### src/rtl/uart_tx_framer_if.sv
// Word-in / serial-out signal bundle for the UART transmit framer.
// The source side uses master and the framer uses slave.
interface uart_tx_framer_if #(
    parameter int WIDTH = 32
);
    logic [WIDTH-1:0] P_DATA;
    logic             data_valid;
    logic             ready;
    logic             TX_OUT;
    logic             busy;
    logic             tx_done;

    modport master (
        output P_DATA, data_valid,
        input  ready, TX_OUT, busy, tx_done
    );

    modport slave (
        input  P_DATA, data_valid,
        output ready, TX_OUT, busy, tx_done
    );
endinterface

### src/rtl/uart_tx_framer.sv
// UART transmit framer: a one-word holding buffer feeds a start/data/stop serialiser.
// Frames run back-to-back with no idle gap whenever the buffer is already full.
module uart_tx_framer #(
    parameter int WIDTH        = 32,
    parameter int CLKS_PER_BIT = 1
) (
    input  logic              clk,
    input  logic              rst,
    uart_tx_framer_if.slave   bus
);
    localparam int CW = $clog2(CLKS_PER_BIT + 1);
    localparam logic [CW-1:0] BIT_LAST  = CW'(CLKS_PER_BIT - 1);
    localparam logic [5:0]    DATA_LAST = 6'(WIDTH - 1);

    localparam logic [1:0] IDLE  = 2'd0;
    localparam logic [1:0] START = 2'd1;
    localparam logic [1:0] DATA  = 2'd2;
    localparam logic [1:0] STOP  = 2'd3;

    logic [1:0]       state_reg, state_next;
    logic [WIDTH-1:0] hold_data_reg;
    logic             hold_full_reg, hold_full_next;
    logic [WIDTH-1:0] shift_reg, shift_next;
    logic [CW-1:0]    bit_cnt_reg, bit_cnt_next;
    logic [5:0]       data_cnt_reg, data_cnt_next;
    logic             tx_reg;
    logic             tx_done_reg;
    logic             accept;
    logic             load;
    logic             bit_end;

    assign accept  = bus.data_valid && !hold_full_reg;
    assign bit_end = (bit_cnt_reg == BIT_LAST);

    always_comb begin
        state_next    = state_reg;
        shift_next    = shift_reg;
        bit_cnt_next  = bit_cnt_reg;
        data_cnt_next = data_cnt_reg;
        load          = 1'b0;
        case (state_reg)
            IDLE: begin
                if (hold_full_reg) begin
                    load          = 1'b1;
                    state_next    = START;
                    bit_cnt_next  = '0;
                    data_cnt_next = '0;
                end
            end
            START: begin
                if (bit_end) begin
                    state_next   = DATA;
                    bit_cnt_next = '0;
                end else begin
                    bit_cnt_next = bit_cnt_reg + 1'b1;
                end
            end
            DATA: begin
                if (bit_end) begin
                    bit_cnt_next = '0;
                    shift_next   = shift_reg >> 1;
                    if (data_cnt_reg == DATA_LAST) begin
                        state_next = STOP;
                    end else begin
                        data_cnt_next = data_cnt_reg + 6'd1;
                    end
                end else begin
                    bit_cnt_next = bit_cnt_reg + 1'b1;
                end
            end
            default: begin
                if (bit_end) begin
                    bit_cnt_next = '0;
                    if (hold_full_reg) begin
                        // Chain straight into the next start bit.
                        load          = 1'b1;
                        state_next    = START;
                        data_cnt_next = '0;
                    end else begin
                        state_next = IDLE;
                    end
                end else begin
                    bit_cnt_next = bit_cnt_reg + 1'b1;
                end
            end
        endcase
        if (load) begin
            shift_next = hold_data_reg;
        end
    end

    // A load and an accept on the same edge leave the buffer full with the new word.
    assign hold_full_next = (hold_full_reg && !load) || accept;

    always_ff @(posedge clk or negedge rst) begin
        if (!rst) begin
            state_reg     <= IDLE;
            hold_data_reg <= '0;
            hold_full_reg <= 1'b0;
            shift_reg     <= '0;
            bit_cnt_reg   <= '0;
            data_cnt_reg  <= '0;
            tx_reg        <= 1'b1;
            tx_done_reg   <= 1'b0;
        end else begin
            state_reg     <= state_next;
            hold_full_reg <= hold_full_next;
            shift_reg     <= shift_next;
            bit_cnt_reg   <= bit_cnt_next;
            data_cnt_reg  <= data_cnt_next;
            if (accept) begin
                hold_data_reg <= bus.P_DATA;
            end
            // Line and done flag are registered from the current state, so they trail it by one cycle.
            case (state_reg)
                START:   tx_reg <= 1'b0;
                DATA:    tx_reg <= shift_reg[0];
                default: tx_reg <= 1'b1;
            endcase
            tx_done_reg <= (state_reg == STOP) && bit_end;
        end
    end

    assign bus.ready   = !hold_full_reg;
    assign bus.busy    = (state_reg != IDLE) || hold_full_reg;
    assign bus.TX_OUT  = tx_reg;
    assign bus.tx_done = tx_done_reg;
endmodule

### src/flat_wrapper.sv
// flat-port wrapper written by rule: the top's interface ports become plain ports
module uart_tx_framer_flat 
#(
    parameter int WIDTH        = 32,
    parameter int CLKS_PER_BIT = 1
)
  (clk, rst, bus_P_DATA, bus_data_valid, bus_ready, bus_TX_OUT, bus_busy, bus_tx_done);
  uart_tx_framer_if #(.WIDTH(WIDTH)) bus_i ();
  input  logic clk;
  input  logic rst;
  input wire logic [$bits(bus_i.P_DATA)-1:0] bus_P_DATA;
  input wire logic [$bits(bus_i.data_valid)-1:0] bus_data_valid;
  output wire logic [$bits(bus_i.ready)-1:0] bus_ready;
  output wire logic [$bits(bus_i.TX_OUT)-1:0] bus_TX_OUT;
  output wire logic [$bits(bus_i.busy)-1:0] bus_busy;
  output wire logic [$bits(bus_i.tx_done)-1:0] bus_tx_done;
  assign bus_i.P_DATA = bus_P_DATA;
  assign bus_i.data_valid = bus_data_valid;
  assign bus_ready = bus_i.ready;
  assign bus_TX_OUT = bus_i.TX_OUT;
  assign bus_busy = bus_i.busy;
  assign bus_tx_done = bus_i.tx_done;
  uart_tx_framer #(.WIDTH(WIDTH), .CLKS_PER_BIT(CLKS_PER_BIT)) u_core (.clk(clk), .rst(rst), .bus(bus_i));
endmodule
### config.mk
export PLATFORM = ihp-sg13g2
export DESIGN_NAME = uart_tx_framer_flat
export DESIGN_NICKNAME = d
export VERILOG_FILES = /design/src/rtl/uart_tx_framer_if.sv /design/src/rtl/uart_tx_framer.sv /design/src/flat_wrapper.sv
export SDC_FILE = /design/constraint.sdc
export NUM_CORES = 1
export LEC_CHECK = 0
export BUFFER_PORTS_ARGS = -buffer_cell sg13g2_buf_2
export CAP_MARGIN = 20
export CORE_ASPECT_RATIO = 0.8
export CORE_MARGIN = 24
export CORE_UTILIZATION = 55
export CTS_CLUSTER_SIZE = 6
export DETAILED_ROUTE_END_ITERATION = 12
export HOLD_SLACK_MARGIN = 0.03
export PLACE_DENSITY_LB_ADDON = 0.25
export RECOVER_POWER = 100
export SLEW_MARGIN = 20
export SYNTH_ARGS = -nofsm -noshare
export SYNTH_HDL_FRONTEND = slang
export SYNTH_SLANG_ARGS = --single-unit
export TNS_END_PERCENT = 1
### constraint.sdc
create_clock -name clk -period 2.3 [get_ports clk]
set_input_delay 0.46 -clock clk [delete_from_list [all_inputs] [get_ports clk]]
set_output_delay 0.46 -clock clk [all_outputs]
set_load 0.1 [all_outputs]
### ihp-sg13g2_excerpts/config.mk
# Some lines of ihp-sg13g2/config.mk
# A value set with ?= is a default, which the design's own settings replace.
export DONT_USE_CELLS += \
sg13g2_lgcp_1 \
sg13g2_sighold \
sg13g2_slgcp_1 \
sg13g2_dfrbp_2
export CORE_MARGIN ?= 17.5
export PLACE_DENSITY ?= 0.65
export MIN_ROUTING_LAYER    ?= Metal2
export MAX_ROUTING_LAYER    ?= Metal5
### ihp-sg13g2_excerpts/tech.lef
# Some lines of ihp-sg13g2/lef/sg13g2_tech.lef
LAYER Metal1
  TYPE ROUTING ;
  DIRECTION HORIZONTAL ;
  PITCH 0.42 ;
  WIDTH 0.16 ;
END Metal1
LAYER Metal2
  TYPE ROUTING ;
  DIRECTION VERTICAL ;
  PITCH 0.48 ;
  WIDTH 0.20 ;
END Metal2
LAYER Metal3
  TYPE ROUTING ;
  DIRECTION HORIZONTAL ;
  PITCH 0.42 ;
  WIDTH 0.20 ;
END Metal3
LAYER Metal4
  TYPE ROUTING ;
  DIRECTION VERTICAL ;
  PITCH 0.48 ;
  WIDTH 0.20 ;
END Metal4
LAYER Metal5
  TYPE ROUTING ;
  DIRECTION HORIZONTAL ;
  PITCH 0.42 ;
  WIDTH 0.20 ;
END Metal5
# Some lines of ihp-sg13g2/lef/sg13g2_stdcell.lef
SITE CoreSite
  CLASS CORE ;
  SIZE 0.48 BY 3.78 ;
END CoreSite
### ihp-sg13g2_excerpts/setRC.tcl
# Some lines of ihp-sg13g2/setRC.tcl
# kohm/um and pF/um, for estimates until the routed wires are extracted.
set_layer_rc -layer Metal2 -resistance 2.53519E-03 -capacitance 1.69121E-04
set_layer_rc -layer Metal3 -resistance 1.54329E-03 -capacitance 1.82832E-04
set_layer_rc -layer Metal4 -resistance 6.31424E-04 -capacitance 1.66454E-04
set_layer_rc -layer Metal5 -resistance 6.84051E-04 -capacitance 8.57431E-05
set_wire_rc -signal -resistance 2.07259E-03 -capacitance 1.73072E-04
set_wire_rc -clock -resistance 2.48603E-03 -capacitance 1.44812E-04
### ihp-sg13g2_excerpts/cells.lib
/* Parts of the Liberty data used for synthesis and timing (excerpt, values as in the source). It
   holds, for a selection of cell families, the type with the most instances after synthesis of the
   first run. Some cells of the worst setup path after layout of the first run are included. Delay
   tables are given for some arcs of that path, cut to the rows and columns near its slews and
   loads. Further tables are examples, with their first few index points only. Other cells,
   attributes and tables are omitted. */
/* ihp-sg13g2/lib/sg13g2_stdcell_typ_1p20V_25C.lib */
library (sg13g2_stdcell_typ_1p20V_25C) {
  delay_model : table_lookup;
  capacitive_load_unit (1,pf);
  leakage_power_unit : "1pW";
  time_unit : "1ns";
  voltage_unit : "1V";
  input_threshold_pct_fall : 50;
  input_threshold_pct_rise : 50;
  nom_temperature : 25;
  nom_voltage : 1.2;
  output_threshold_pct_fall : 50;
  output_threshold_pct_rise : 50;
  slew_lower_threshold_pct_fall : 20;
  slew_lower_threshold_pct_rise : 20;
  slew_upper_threshold_pct_fall : 80;
  slew_upper_threshold_pct_rise : 80;
  operating_conditions (sg13g2_stdcell_typ_1p20V_25C) {
    process : 1;
    temperature : 25;
    voltage : 1.2;
  }
  power_lut_template (POWER_7x7ds1) {
    variable_1 : input_transition_time;
    variable_2 : total_output_net_capacitance;
  }
  lu_table_template (TIMING_DELAY_7x7ds1) {
    variable_1 : input_net_transition;
    variable_2 : total_output_net_capacitance;
  }
  power_lut_template (passive_POWER_7x1ds1) {
    variable_1 : input_transition_time;
  }
  cell (sg13g2_buf_1) {
    area : 7.2576;
    pin (X) {
      direction : "output";
      function : "A";
      timing () {
        related_pin : "A";
        timing_sense : positive_unate;
        timing_type : combinational;
        cell_rise (TIMING_DELAY_7x7ds1) {
          index_1 ("0.0186, 0.0966, 0.174, 0.3294");
          index_2 ("0.001, 0.0234, 0.039, 0.0648, 0.108, 0.18");
          values ( \
            "0.0497009, 0.115315, 0.158891, 0.230819, 0.350969, 0.551218", \
            "0.0829743, 0.149228, 0.192875, 0.26469, 0.385024, 0.585176", \
            "0.103788, 0.170779, 0.214343, 0.286279, 0.406452, 0.606907", \
            "0.132908, 0.202704, 0.246186, 0.317797, 0.437829, 0.63809" \
          );
        }
      }
    }
    pin (A) {
      direction : "input";
      capacitance : 0.00226339;
    }
  }
  cell (sg13g2_dfrbpq_1) {
    area : 48.9888;
    cell_leakage_power : 510.516;
    pin (Q) {
      direction : "output";
      function : "IQ";
      timing () {
        related_pin : "CLK";
        timing_sense : non_unate;
        timing_type : rising_edge;
        cell_rise (TIMING_DELAY_7x7ds1) {
          index_1 ("0.0186, 0.0966");
          index_2 ("0.0234, 0.039, 0.0648, 0.108");
          values ( \
            "0.221556, 0.264872, 0.336742, 0.456284", \
            "0.259702, 0.303134, 0.374646, 0.494267" \
          );
        }
      }
    }
    pin (CLK) {
      direction : "input";
      capacitance : 0.00276968;
      internal_power () {
        rise_power (passive_POWER_7x1ds1) {
          index_1 ("0.0186, 0.0966, 0.174");
          values ( \
            "0.0110468, 0.0106605, 0.0106869" \
          );
        }
      }
    }
    pin (D) {
      direction : "input";
      capacitance : 0.00141962;
    }
    pin (RESET_B) {
      direction : "input";
      capacitance : 0.00508666;
    }
    ff (IQ,IQN) {
      clear : "RESET_B'";
      clocked_on : "CLK";
      next_state : "D";
    }
  }
  cell (sg13g2_inv_1) {
    area : 5.4432;
    cell_leakage_power : 63.0032;
    pin (Y) {
      direction : "output";
      function : "!(A)";
      timing () {
        related_pin : "A";
        timing_sense : negative_unate;
        timing_type : combinational;
        cell_fall (TIMING_DELAY_7x7ds1) {
          index_1 ("0.0966, 0.174, 0.3294");
          index_2 ("0.001, 0.0234");
          values ( \
            "0.0396842, 0.11785", \
            "0.0504068, 0.151895", \
            "0.0639681, 0.20284" \
          );
        }
      }
    }
    pin (A) {
      direction : "input";
      capacitance : 0.00286745;
    }
  }
  cell (sg13g2_nand2_1) {
    area : 7.2576;
    cell_leakage_power : 81.2456;
    pin (Y) {
      direction : "output";
      function : "!(A*B)";
      timing () {
        related_pin : "A";
        timing_sense : negative_unate;
        timing_type : combinational;
        cell_rise (TIMING_DELAY_7x7ds1) {
          index_1 ("0.0186, 0.0966, 0.174");
          index_2 ("0.001, 0.0234, 0.039");
          values ( \
            "0.022718, 0.0868603, 0.130096", \
            "0.0437056, 0.129513, 0.174291", \
            "0.0541793, 0.163308, 0.213434" \
          );
        }
      }
    }
    pin (A) {
      direction : "input";
      capacitance : 0.00288593;
    }
    pin (B) {
      direction : "input";
      capacitance : 0.00297812;
    }
  }
  cell (sg13g2_o21ai_1) {
    area : 9.072;
    cell_leakage_power : 126.64;
    pin (Y) {
      direction : "output";
      function : "!((A1+A2)*B1)";
      internal_power () {
        related_pin : "B1";
        rise_power (POWER_7x7ds1) {
          index_1 ("0.0186, 0.0966, 0.174");
          index_2 ("0.001, 0.0234, 0.039");
          values ( \
            "0.00172614, 0.00224959, 0.00224182", \
            "0.00156982, 0.00200902, 0.00204874", \
            "0.00172095, 0.00186158, 0.00200056" \
          );
        }
      }
    }
    pin (A1) {
      direction : "input";
      capacitance : 0.00337155;
    }
    pin (A2) {
      direction : "input";
      capacitance : 0.0033406;
    }
    pin (B1) {
      direction : "input";
      capacitance : 0.00320963;
    }
  }
}
Word-level counts from Yosys, hierarchy flattened:

Cells that the tools add are included.

* $add $sub $neg: 2
* eq/ne operators: 11
* reductions and logical operators: 14
* mux-type cells: 22
* bitwise gates (word level): 2

Operator list (count)
* $mux 32: 3
* $mux 6: 4
* $pmux 6 s3: 1
* $mux 2: 5
* $ne 2x2->1 const B: 5
* $add 6x1->6 const B: 1
* $eq 6x5->1 const B: 1
* $mux 1: 6
* $pmux 2 s3: 1
* $reduce_and 5->1: 1
* $eq 2x2->1 const B: 2
* $ne 2x1->1 const B: 2
* $pmux 1 s2: 2
* $reduce_and 4->1: 1
* $reduce_bool 2->1: 2
* $logic_and 1x1->1: 3
* $eq 2x1->1 const B: 1
* $logic_not 1->1: 2
* $logic_not 2->1: 1
* $logic_or 1x1->1: 2
* $not 1->1: 2
* $reduce_and 2->1: 1
* $reduce_or 2->1: 1
* $add 1x1->1 const B: 1

* output and inout bits: 4
* register bits: 76
* logic and storage cells: 59
* input port bits: 35

Longest topological paths before layout:

Gate-level depths: netlist of the first run.

* depth after elaboration: 6
* mapped depth: 6
* depth with buffers taken out: 4

Worst setup path after synthesis of the first run:

Ideal clock, no wire load.

* path type: register to output
* start point: reg u_core.hold_full_reg
* end point: out bus_busy
* arrival time: 1377 ps
* stages on the path, launching flop included: 5
* required time: 1840 ps
* slack: 463 ps
* buffers on the path: 2
* cells stage by stage: dfrbpq_1 > buf_2 > buf_2 > inv_1 > nand2_1

* cells in the longest elaborated chain, start to end: 1

RTL lines
* start, declared: RTL line uart_tx_framer.sv:22 `logic hold_full_reg, hold_full_next;`
* start signal, assigned: RTL line uart_tx_framer.sv:107 `hold_full_reg <= hold_full_next;`
* $logic_or 1x1->1: RTL line uart_tx_framer.sv:125 `assign bus.busy = (state_reg != IDLE) || hold_full_reg;`
* end, declared: RTL line flat_wrapper.sv:15 `output wire logic [$bits(bus_i.busy)-1:0] bus_busy;`

Every way passes these cells.

Worst setup path in the final report of the first run:

Same ends and word-level chain as after synthesis.

Cells and area after synthesis of the first run, for the excerpt's cell types:

Cells by type
* dfrbpq_1: count 75, area of all instances 3674.2 um2
* o21ai_1: count 70, area of all instances 635.0 um2
* inv_1: count 39, area of all instances 212.3 um2
* nand2_1: count 38, area of all instances 275.8 um2
* buf_1: count 9, area of all instances 65.3 um2
* other types (18): count 152, area of all instances 1547.6 um2
* all cells: count 383, area of all instances 6410.2 um2

Slew, load and delay along the final worst setup path of the first run:

With extracted wires. A load is pins plus wire; the timer also models wire resistance, so a delay can differ from the table's value at that load.

* path type: register to output
* clock arrival at the launching flip-flop: 0.3264 ns

Arc by arc
* dfrbpq_1: timing arc CLK -> Q, transitions rise -> rise, wire delay to the input 0.0000 ns, slew at the input 0.0324 ns, fanout 8, load capacitance 0.0422 pF, cell delay 0.2801 ns, output arrival 0.6064 ns
* buf_1: timing arc A -> X, transitions rise -> rise, wire delay to the input 0.0004 ns, slew at the input 0.1757 ns, fanout 8, load capacitance 0.0305 pF, cell delay 0.1910 ns, output arrival 0.7978 ns
* buf_1: timing arc A -> X, transitions rise -> rise, wire delay to the input 0.0001 ns, slew at the input 0.1307 ns, fanout 8, load capacitance 0.0325 pF, cell delay 0.1839 ns, output arrival 0.9818 ns
* inv_1: timing arc A -> Y, transitions rise -> fall, wire delay to the input 0.0002 ns, slew at the input 0.1384 ns, fanout 2, load capacitance 0.0069 pF, cell delay 0.0693 ns, output arrival 1.0514 ns
* nand2_1: timing arc A -> Y, transitions fall -> rise, wire delay to the input 0.0000 ns, slew at the input 0.0474 ns, fanout 1, load capacitance 0.0036 pF, cell delay 0.0387 ns, output arrival 1.0901 ns
* buf_1: timing arc A -> X, transitions rise -> rise, wire delay to the input 0.0000 ns, slew at the input 0.0348 ns, fanout 1, load capacitance 0.1040 pF, cell delay 0.3454 ns, output arrival 1.4355 ns

* arrival time: 1.4374 ns
* required time: 1.8400 ns
* slack: 0.4026 ns

==> results.py, run 1 <==
metrics = {
    "timing": {
        "fin_crit_ps": 1900,
        "slew_viol_final": 0,
        "fin_crit_sh": 0.825,
        "rsz0062_at_grt": "false",
        "hold_viol": 0,
        "tns_ps": 0,
        "drv_fanout": 1,
        "slew_headroom": 0.830,
        "fmax_mhz": 527,
        "finClkSkew_ps": 5.41,
        "tightest_slew_ps": 427,
        "setup_viol": 0,
    },
    "detailed_routing": {
        "wl_per_cell_um": 23.8,
        "firstDrtPassIters": 4,
        "vias": 2912,
        "vias_per_cell": 6.28,
        "drt-initial-drc-count": 226,
        "route.metal4.wl_um": 194,
        "drtAntennaViolNets": 0,
        "drt-total-wl_um": 11000,
        "dr_wl_metal3_um": 5310,
        "wl_metal2_um": 5540,
        "drc_errors": 0,
    },
    "logic_synthesis": {
        "synth_commonest_cells": "dfrbpq_1 (75), o21ai_1 (70), inv_1 (39), nand2_1 (38), nor2_1 (35)",
        "synth_nets": 418,
        "synth.most_common_cell": "dfrbpq_1",
        "synth_top_area_cell": "dfrbpq_1",
        "ys_seq_area_frac": 0.573,
        "yosysTopAreaCellShare": 0.573,
        "synth_cell_type_count": 23,
        "synthesis.area_mm2": 0.00641,
        "synth_area_leaders": "dfrbpq_1 (57%), o21ai_1 (9.9%), a221oi_1 (7.7%)",
        "synth_flop_cell": "dfrbpq_1",
        "ys_seq_elements": 75,
        "netlist_instances": 383,
        "yosysWarnings": 1,
        "post_synth.cell_area_avg_um2": 16.7,
    },
    "worst_setup_path": {
        "cp.required_ps": 1840,
        "reg2reg_depth": 7,
        "critPathArrivalTime_ps": 1440,
        "critical_path_class": "reg -> out",
        "r2r_slack_ps": 740,
        "reg2reg_from": "u_core.hold_full_reg",
        "endpoint_kind": "output pin",
        "worstReg2RegEnd": "u_core.shift_reg[17]",
        "cp_max_fo": 8,
        "cp-start-kind": "register",
    },
    "global_routing": {
        "antenna_found_initial": 0,
        "grt_max_degree": 17,
        "track_usage": 0.0646,
        "grt_pass1_vias": 3052,
        "grt-ovfl-total": 0,
        "grt_pass1_wl_um": 18500,
    },
    "clock_tree": {
        "cts_max_path_buffers": 2,
        "post-cts-setup-buffer-count": 0,
        "cts_tree": "done",
        "cts_resized": 0,
        "cts_buffers": 17,
        "htreeDepth": 4,
        "path_clk_slew_ps": 30,
        "cts_root_buf": "buf_4",
        "cts.sinks": 75,
        "clk_latency_ps": 330,
        "postCtsHoldBufs": 0,
    },
    "layout": {
        "seq_area_mm2": 0.00367,
        "finalInstanceArea_mm2": 0.00725,
        "multi_input_area_mm2": 0.00222,
        "drive_above_1_share": 0.108,
        "area_growth_pct": 13.1,
        "fillers": 556,
        "antennaDiodeCount": 0,
        "layout.nets": 496,
    },
    "floorplan": {
        "initial_core_util": 0.586,
        "dieArea_mm2": 0.0244,
        "die_y_um": 145,
        "dieWidth_um": 169,
        "core_area_mm2": 0.0109,
        "ios": 39,
        "rows": 24,
        "nWellTaps": 0,
    },
    "flow_run": {
        "maxCapViolations": 0,
    },
    "placed_design": {
        "numPortBuffers": 38,
        "dp_hpwl_um": 8430,
        "placed_cell_area_mm2": 0.00686,
        "gp_congestion": 0.490,
    },
    "hold_path": {
        "hold_depth": 3,
        "worstHoldStart": "bus_P_DATA[5]",
        "whs_endpoint": "u_core.hold_data_reg[5]",
        "min_path_type": "in -> reg",
    },
    "pwr": {
        "ir_drop_uv": 22600,
        "p_per_area_mw_per_mm2": 712,
        "power.leakage_nw": 266,
    },
    "status": {
        "status": "finished with violations",
        "violations": "max-fanout violations",
    },
}
per-layer routing:
layer / part of all wire / vias up / GRT usage
Metal1: - / 1552 / -
Metal2: 0.50 / 1309 / 0.154
Metal3: 0.48 / 51 / 0.109
Metal4: 0.018 / 0 / 0
Metal5: 0 / - / 0
cell families (layout without fill, tap and decap cells):
kind of cell / after synthesis / count (layout) / synth area share
AOI/OAI and AO/OA: 116 / 116 / 0.195
buffers and inverters: 71 / 152 / 0.0781
DFF: 75 / 75 / 0.573
muxes: 1 / 1 / 0.00283
and+or+nand+nor: 120 / 120 / 0.151
report_power, final:
| group | switching (mW) | internal [mW] |
|---|---|---|
| Clock | 0.326 | 0.530 |
| Sequential | 0.173 | 2.62 |
| Combinational | 1.00 | 0.515 |
| Total | 1.50 | 3.66 |
how the worst max path moves through the flow:
stage / start / to / slack, ps / depth (start not counted)
floorplan: u_core.hold_full_reg / bus_busy / 460 / 4
global placement: bus_data_valid / u_core.hold_data_reg[26] / 850 / 7
detailed placement: bus_data_valid / u_core.hold_data_reg[26] / 780 / 7
CTS: u_core.hold_full_reg / bus_busy / 500 / 5
global route: u_core.hold_full_reg / bus_busy / 260 / 5
finish: u_core.hold_full_reg / bus_busy / 400 / 5
layout make-up:
| cell class | count | area share |
|---|---|---|
| Inverter | 39 | 0.0293 |
| Clock buffer | 17 | 0.0541 |
| Timing Repair Buffer | 91 | 0.0993 |
| Clock inverter | 5 | 0.00375 |
| Multi-Input combinational cell | 237 | 0.307 |
| Sequential cell | 75 | 0.507 |
layout by cell type, fill, tap and decap left out:
master / instances
a221oi_1: 34
buf_2: 33
buf_8: 16
buf_1: 58
nand3_1: 33
a21o_1: 1
nor2_1: 35
and2_1: 3
nor4_1: 1
a21oi_1: 9
nand2b_1: 4
nor3_1: 2
or2_1: 1
dfrbpq_1: 75
nand3b_1: 1
buf_4: 1
nand2_1: 38
o21ai_1: 70
mux2_1: 1
a22oi_1: 2
inv_1: 44
nor2b_1: 2
critical path: stages (launching register included):
cell and delay (ps):
dfrbpq_1 280, buf_1 190, buf_1 180, inv_1 70, nand2_1 40, buf_1 350
through the flow:
stage	hold WS, ps	total power [mW]	setup slack (ps)	utilization	std cells
floorplan	258	3.94	463	-	383
global placement	282	4.26	852	0.628	442
detailed placement	284	4.33	783	0.628	442
CTS	271	5.21	501	0.666	464
global route	259	5.49	260	0.663	464
finish	289	5.16	403	0.663	464
Power figures use the tool's default switching activity.
==> inputs of run 2 (changes only) <==
Settings changed: ABC_AREA set to 1.
Clock period 2.3 ns to 1.85 ns, I/O delays scaled along.
==> results.py, run 2 <==
metrics = {
    "timing": {
        "tightest_slew_ps": 439,
        "fin_crit_sh": 0.757,
        "worst_hold_slack_ps": 227,
        "rsz0062_at_grt": "false",
        "fmax_mhz": 714,
        "slew_headroom": 0.825,
        "fin_crit_ps": 1400,
        "tns_ps": 0,
        "hold_viol": 0,
        "drv_fanout": 1,
        "finClkSkew_ps": 3.07,
        "slew_viol_final": 0,
        "setup_viol": 0,
    },
    "placed_design": {
        "gp_congestion": 0.491,
        "numPortBuffers": 38,
        "dp.cells": 325,
        "placed_cell_area_mm2": 0.00605,
        "dp_hpwl_um": 6510,
    },
    "logic_synthesis": {
        "netlist_instances": 269,
        "ys_seq_elements": 75,
        "synth_flop_cell": "dfrbpq_1",
        "synth_cell_type_count": 19,
        "synth_commonest_cells": "dfrbpq_1 (75), inv_1 (43), o21ai_1 (33), a22oi_1 (31), mux2_1 (31)",
        "synth_top_area_cell": "dfrbpq_1",
        "yosysWarnings": 1,
        "synth.most_common_cell": "dfrbpq_1",
        "yosysTopAreaCellShare": 0.651,
        "synth_nets": 304,
        "synth_area_leaders": "dfrbpq_1 (65%), mux2_1 (10%), a22oi_1 (6.0%)",
        "post_synth.cell_area_avg_um2": 21.0,
        "synthesis.area_mm2": 0.00564,
        "ys_seq_area_frac": 0.651,
    },
    "detailed_routing": {
        "wl_per_cell_um": 24.7,
        "highest_layer": "Metal5",
        "drc_errors": 0,
        "firstDrtPassIters": 4,
        "vias_per_cell": 5.91,
        "dr_wl_metal3_um": 4050,
        "vias": 2051,
        "route.metal4.wl_um": 136,
        "drt-total-wl_um": 8570,
        "wl_metal2_um": 4380,
        "drtAntennaViolNets": 0,
        "drt-initial-drc-count": 103,
    },
    "global_routing": {
        "grt_pass1_vias": 2214,
        "antenna_found_initial": 0,
        "grt_pass1_wl_um": 13600,
        "grt_max_degree": 17,
        "grt-ovfl-total": 0,
        "track_usage": 0.0548,
    },
    "layout": {
        "area_growth_pct": 14.3,
        "layout_commonest_cell": "dfrbpq_1",
        "antennaDiodeCount": 0,
        "fillers": 469,
        "drive_above_1_share": 0.156,
        "layout.nets": 379,
        "instances_no_fill": 347,
        "seq_area_mm2": 0.00367,
        "multi_input_area_mm2": 0.00153,
        "layout_common_cells": "dfrbpq_1 (75), inv_1 (48), buf_1 (37)",
        "finalInstanceArea_mm2": 0.00645,
    },
    "worst_setup_path": {
        "crit_family": "buffers and inverters",
        "cp.required_ps": 2060,
        "cpMaxStageDelayCell": "dfrbpq_1",
        "cp_num_buf_inv": 4,
        "critical_path_class": "reg -> reg",
        "cp_max_fo": 8,
        "endpoint_kind": "register",
        "cp-start-kind": "register",
        "critPathMaxStageDelay_ps": 210,
        "path_cells": "xnor2_1 > inv_2 > nor2_1 > inv_2 > nand2b_2 > buf_2 > buf_1 > o21ai_1",
        "crit_path_frequent_cell": "inv_2",
        "critPathArrivalTime_ps": 1610,
    },
    "clock_tree": {
        "cts_max_path_buffers": 2,
        "clk_latency_ps": 330,
        "htreeDepth": 4,
        "post-cts-setup-buffer-count": 0,
        "path_clk_slew_ps": 30,
        "postCtsHoldBufs": 0,
        "cts_tree": "done",
        "cts.sinks": 75,
        "cts_resized": 0,
        "cts_root_buf": "buf_4",
        "cts_buffers": 17,
    },
    "floorplan": {
        "core_area_mm2": 0.00981,
        "dieWidth_um": 161,
        "initial_core_util": 0.576,
        "die_y_um": 139,
        "ios": 39,
        "dieArea_mm2": 0.0224,
        "rows": 23,
        "nWellTaps": 0,
    },
    "pwr": {
        "report.power.total_mw": 6.05,
        "ir_drop_uv": 5430,
        "power.leakage_nw": 250,
        "p_per_area_mw_per_mm2": 938,
    },
    "status": {
        "status": "finished with violations",
        "violations": "max-fanout violations",
    },
    "hold_path": {
        "min_path_type": "in -> reg",
    },
    "flow_run": {
        "maxCapViolations": 0,
    },
}
-- run 2: changes by cell type in the layout (fill, tap and decap cells not counted), sizes merged, moves of 3 or more --
cell    delta
and2       -3
nor2      -31
inv        +6
nand2     -23
o21ai     -37
mux2      +30
a22oi     +29
nand3     -23
a21oi      -5
a221oi    -34
buf       -20
-- run 2: stage by stage --
stage / utilization / setup WS, ps
3_5_place_dp: 0.616 / 558
5_1_grt: 0.658 / 262
3_3_place_gp: 0.616 / 617
2_1_floorplan: - / 175
4_1_cts: 0.659 / 543
6_report: 0.658 / 450
-- run 2: final cells by class --
cell class,instances,share of cell area
clock buffer,17,0.0607
clock inverter,5,0.00422
inverter,45,0.0385
multi-input combinational,134,0.238
sequential,75,0.569
timing repair buffer,71,0.0894
-- run 2: kinds of logic (layout without fill, tap and decap cells) --
kind of cell / Yosys count / in the layout / share of synthesized area
buffers and inverters: 60 / 138 / 0.0768
AND/OR/NAND/NOR: 34 / 34 / 0.0508
XOR/XNOR: 1 / 1 / 0.00257
AO/OA/AOI/OAI: 68 / 68 / 0.119
multiplexers: 31 / 31 / 0.0997
flip-flops: 75 / 75 / 0.651
-- run 2: worst paths after layout --
check,from,to,slack (ps),cells after the start
setup / recovery,u_core.state_reg[0],u_core.shift_reg[6],450,8
hold / removal,bus_P_DATA[16],u_core.hold_data_reg[16],230,2
setup reg to reg,u_core.state_reg[0],u_core.shift_reg[6],450,8
hold reg to reg,u_core.data_cnt_reg[5],u_core.data_cnt_reg[5],270,2
max in group asynchronous,rst,u_core.hold_data_reg[18],1010,3
min in group asynchronous,rst,u_core.hold_data_reg[7],370,1
-- run 2: report_power, final --
part	internal [mW]	switching, mW	total (mW)
logic	0.584	0.841	1.42
registers	3.30	0.259	3.56
clock network	0.659	0.409	1.07
total	4.54	1.51	6.05
-- run 2: layer usage --
| metal | up-vias | global-route usage |
|---|---|---|
| Metal4 | 2 | 0 |
| Metal5 | - | 0 |
| Metal1 | 1129 | - |
| Metal3 | 28 | 0.0938 |
| Metal2 | 892 | 0.129 |
==> inputs of run 3 (changes only) <==
Settings changed: ABC_AREA 1 to 0, CORE_UTILIZATION 55 to 52.
Clock period 1.85 ns to 1.2 ns, I/O delays scaled along.
==> results.py, run 3 (synthesized netlist as in run 1, its figures left out) <==
metrics = {
    "timing": {
        "hold_viol": 0,
        "fin_crit_ps": 1110,
        "slew_headroom": 0.832,
        "slew_viol_final": 0,
        "setup_viol": 0,
        "drv_fanout": 1,
        "fin_crit_sh": 0.926,
        "finClkSkew_ps": 6.16,
        "rsz0062_at_grt": "true",
        "tightest_slew_ps": 420,
        "fmax_mhz": 900,
    },
    "placed_design": {
        "numPortBuffers": 38,
        "placed_cell_area_mm2": 0.00704,
        "gp_congestion": 0.464,
        "dp_hpwl_um": 8750,
    },
    "layout": {
        "layout_commonest_cell": "dfrbpq_1",
        "area_growth_pct": 17.4,
        "layout_common_cells": "dfrbpq_1 (74), o21ai_1 (70), buf_1 (56)",
        "utilization": 0.643,
        "drive_above_1_share": 0.153,
        "layout.nets": 515,
        "fillers": 617,
        "antennaDiodeCount": 0,
        "finalInstanceArea_mm2": 0.00752,
    },
    "worst_setup_path": {
        "critical_path_class": "reg -> out",
        "endpoint_kind": "output pin",
        "cpMaxStageDelayCell": "dfrbpq_2",
        "critPathArrivalTime_ps": 870,
        "cp-start-kind": "register",
        "cp_num_buf_inv": 3,
        "crit_family": "buffers and inverters",
        "path_cells": "buf_4 > inv_2 > nand2_2 > buf_8",
        "r2r_slack_ps": 130,
        "cp_max_fo": 7,
        "cp.required_ps": 960,
        "critPathMaxStageDelay_ps": 220,
    },
    "clock_tree": {
        "clk_latency_ps": 340,
        "cts.sinks": 75,
        "post-cts-setup-buffer-count": 0,
        "htreeDepth": 4,
        "cts_buffers": 17,
        "cts_max_path_buffers": 2,
        "cts_tree": "done",
        "cts_root_buf": "buf_4",
        "path_clk_slew_ps": 30,
    },
    "floorplan": {
        "rows": 25,
        "dieWidth_um": 172,
        "nWellTaps": 0,
        "ios": 39,
        "dieArea_mm2": 0.0254,
        "initial_core_util": 0.548,
        "core_area_mm2": 0.0117,
        "die_y_um": 147,
    },
    "detailed_routing": {
        "dr_wl_metal3_um": 5060,
        "wl_per_cell_um": 23.8,
        "drtAntennaViolNets": 0,
        "drt-initial-drc-count": 217,
        "highest_layer": "Metal4",
        "vias_per_cell": 6.22,
        "vias": 3004,
        "route.metal4.wl_um": 421,
        "drc_errors": 0,
        "firstDrtPassIters": 4,
        "drt-total-wl_um": 11500,
        "wl_metal2_um": 6000,
    },
    "status": {
        "status": "finished with violations",
        "violations": "max-fanout violations",
    },
    "pwr": {
        "power.leakage_nw": 302,
        "p_per_area_mw_per_mm2": 1350,
        "ir_drop_uv": 30100,
    },
    "global_routing": {
        "grt_pass1_vias": 2989,
        "grt_max_degree": 17,
        "antenna_found_initial": 0,
        "grt-ovfl-total": 0,
        "grt_pass1_wl_um": 18700,
        "track_usage": 0.0643,
    },
    "hold_path": {
        "min_path_type": "in -> reg",
    },
    "flow_run": {
        "maxCapViolations": 0,
    },
}
run 3: report_power, final:
part	switching, mW	total [mW]	internal (mW)
Sequential	0.340	5.36	5.02
Clock	0.648	1.66	1.02
Combinational	1.95	3.12	1.17
Total	2.93	10.1	7.21
run 3: layout make-up:
| type | count | area, um2 | share of cell area |
|---|---|---|---|
| inverter | 39 | 214 | 0.0285 |
| sequential | 75 | 3680 | 0.489 |
| clock buffer | 17 | 392 | 0.0521 |
| clock inverter | 5 | 27.2 | 0.00362 |
| timing repair buffer | 110 | 973 | 0.129 |
| multi-input combinational | 237 | 2240 | 0.298 |
run 3: final timing paths:
kind	from	cells after the start	to
setup / recovery	u_core.hold_full_reg	4	bus_busy
min in group asynchronous	rst	2	u_core.shift_reg[25]
hold / removal	bus_P_DATA[4]	3	u_core.hold_data_reg[4]
setup reg to reg	u_core.state_reg[0]	6	u_core.shift_reg[8]
max in group asynchronous	rst	3	u_core.hold_data_reg[8]
hold reg to reg	u_core.shift_reg[31]	2	u_core.shift_reg[31]
run 3: worst min-delay path, delay by kind of cell:
| family | cells | cell delay, ps |
|---|---|---|
| AO/OA/AOI/OAI | 1 | 40 |
| buffers and inverters | 1 | 60 |
| AND/OR/NAND/NOR | 1 | 30 |
run 3: layer usage:
metal | vias to the layer above | track usage
Metal5 | - | 0
Metal1 | 1593 | -
Metal4 | 0 | 0.000528
Metal2 | 1321 | 0.159
Metal3 | 90 | 0.103
run 3: stage by stage:
step | cells | setup slack, ps | TNS (ps) | hold slack (ps) | power (mW)
CTS | 480 | 3.72 | 0 | 47.2 | 10.1
finish | 483 | 88.5 | 0 | 61.2 | 10.1
global route | 483 | -13.8 | -13.8 | 31.2 | 10.8
detailed placement | 458 | 20.9 | 0 | 297 | 8.41
global placement | 456 | 121 | 0 | 300 | 8.25
floorplan | 383 | 23.5 | 0 | 258 | 7.56
run 3: timing repair:
item,4_1_cts,5_1_grt
gates resized for setup,4,11
hold buffers,0,3
endpoints found under the hold margin,0,3
setup endpoints to repair,2,15
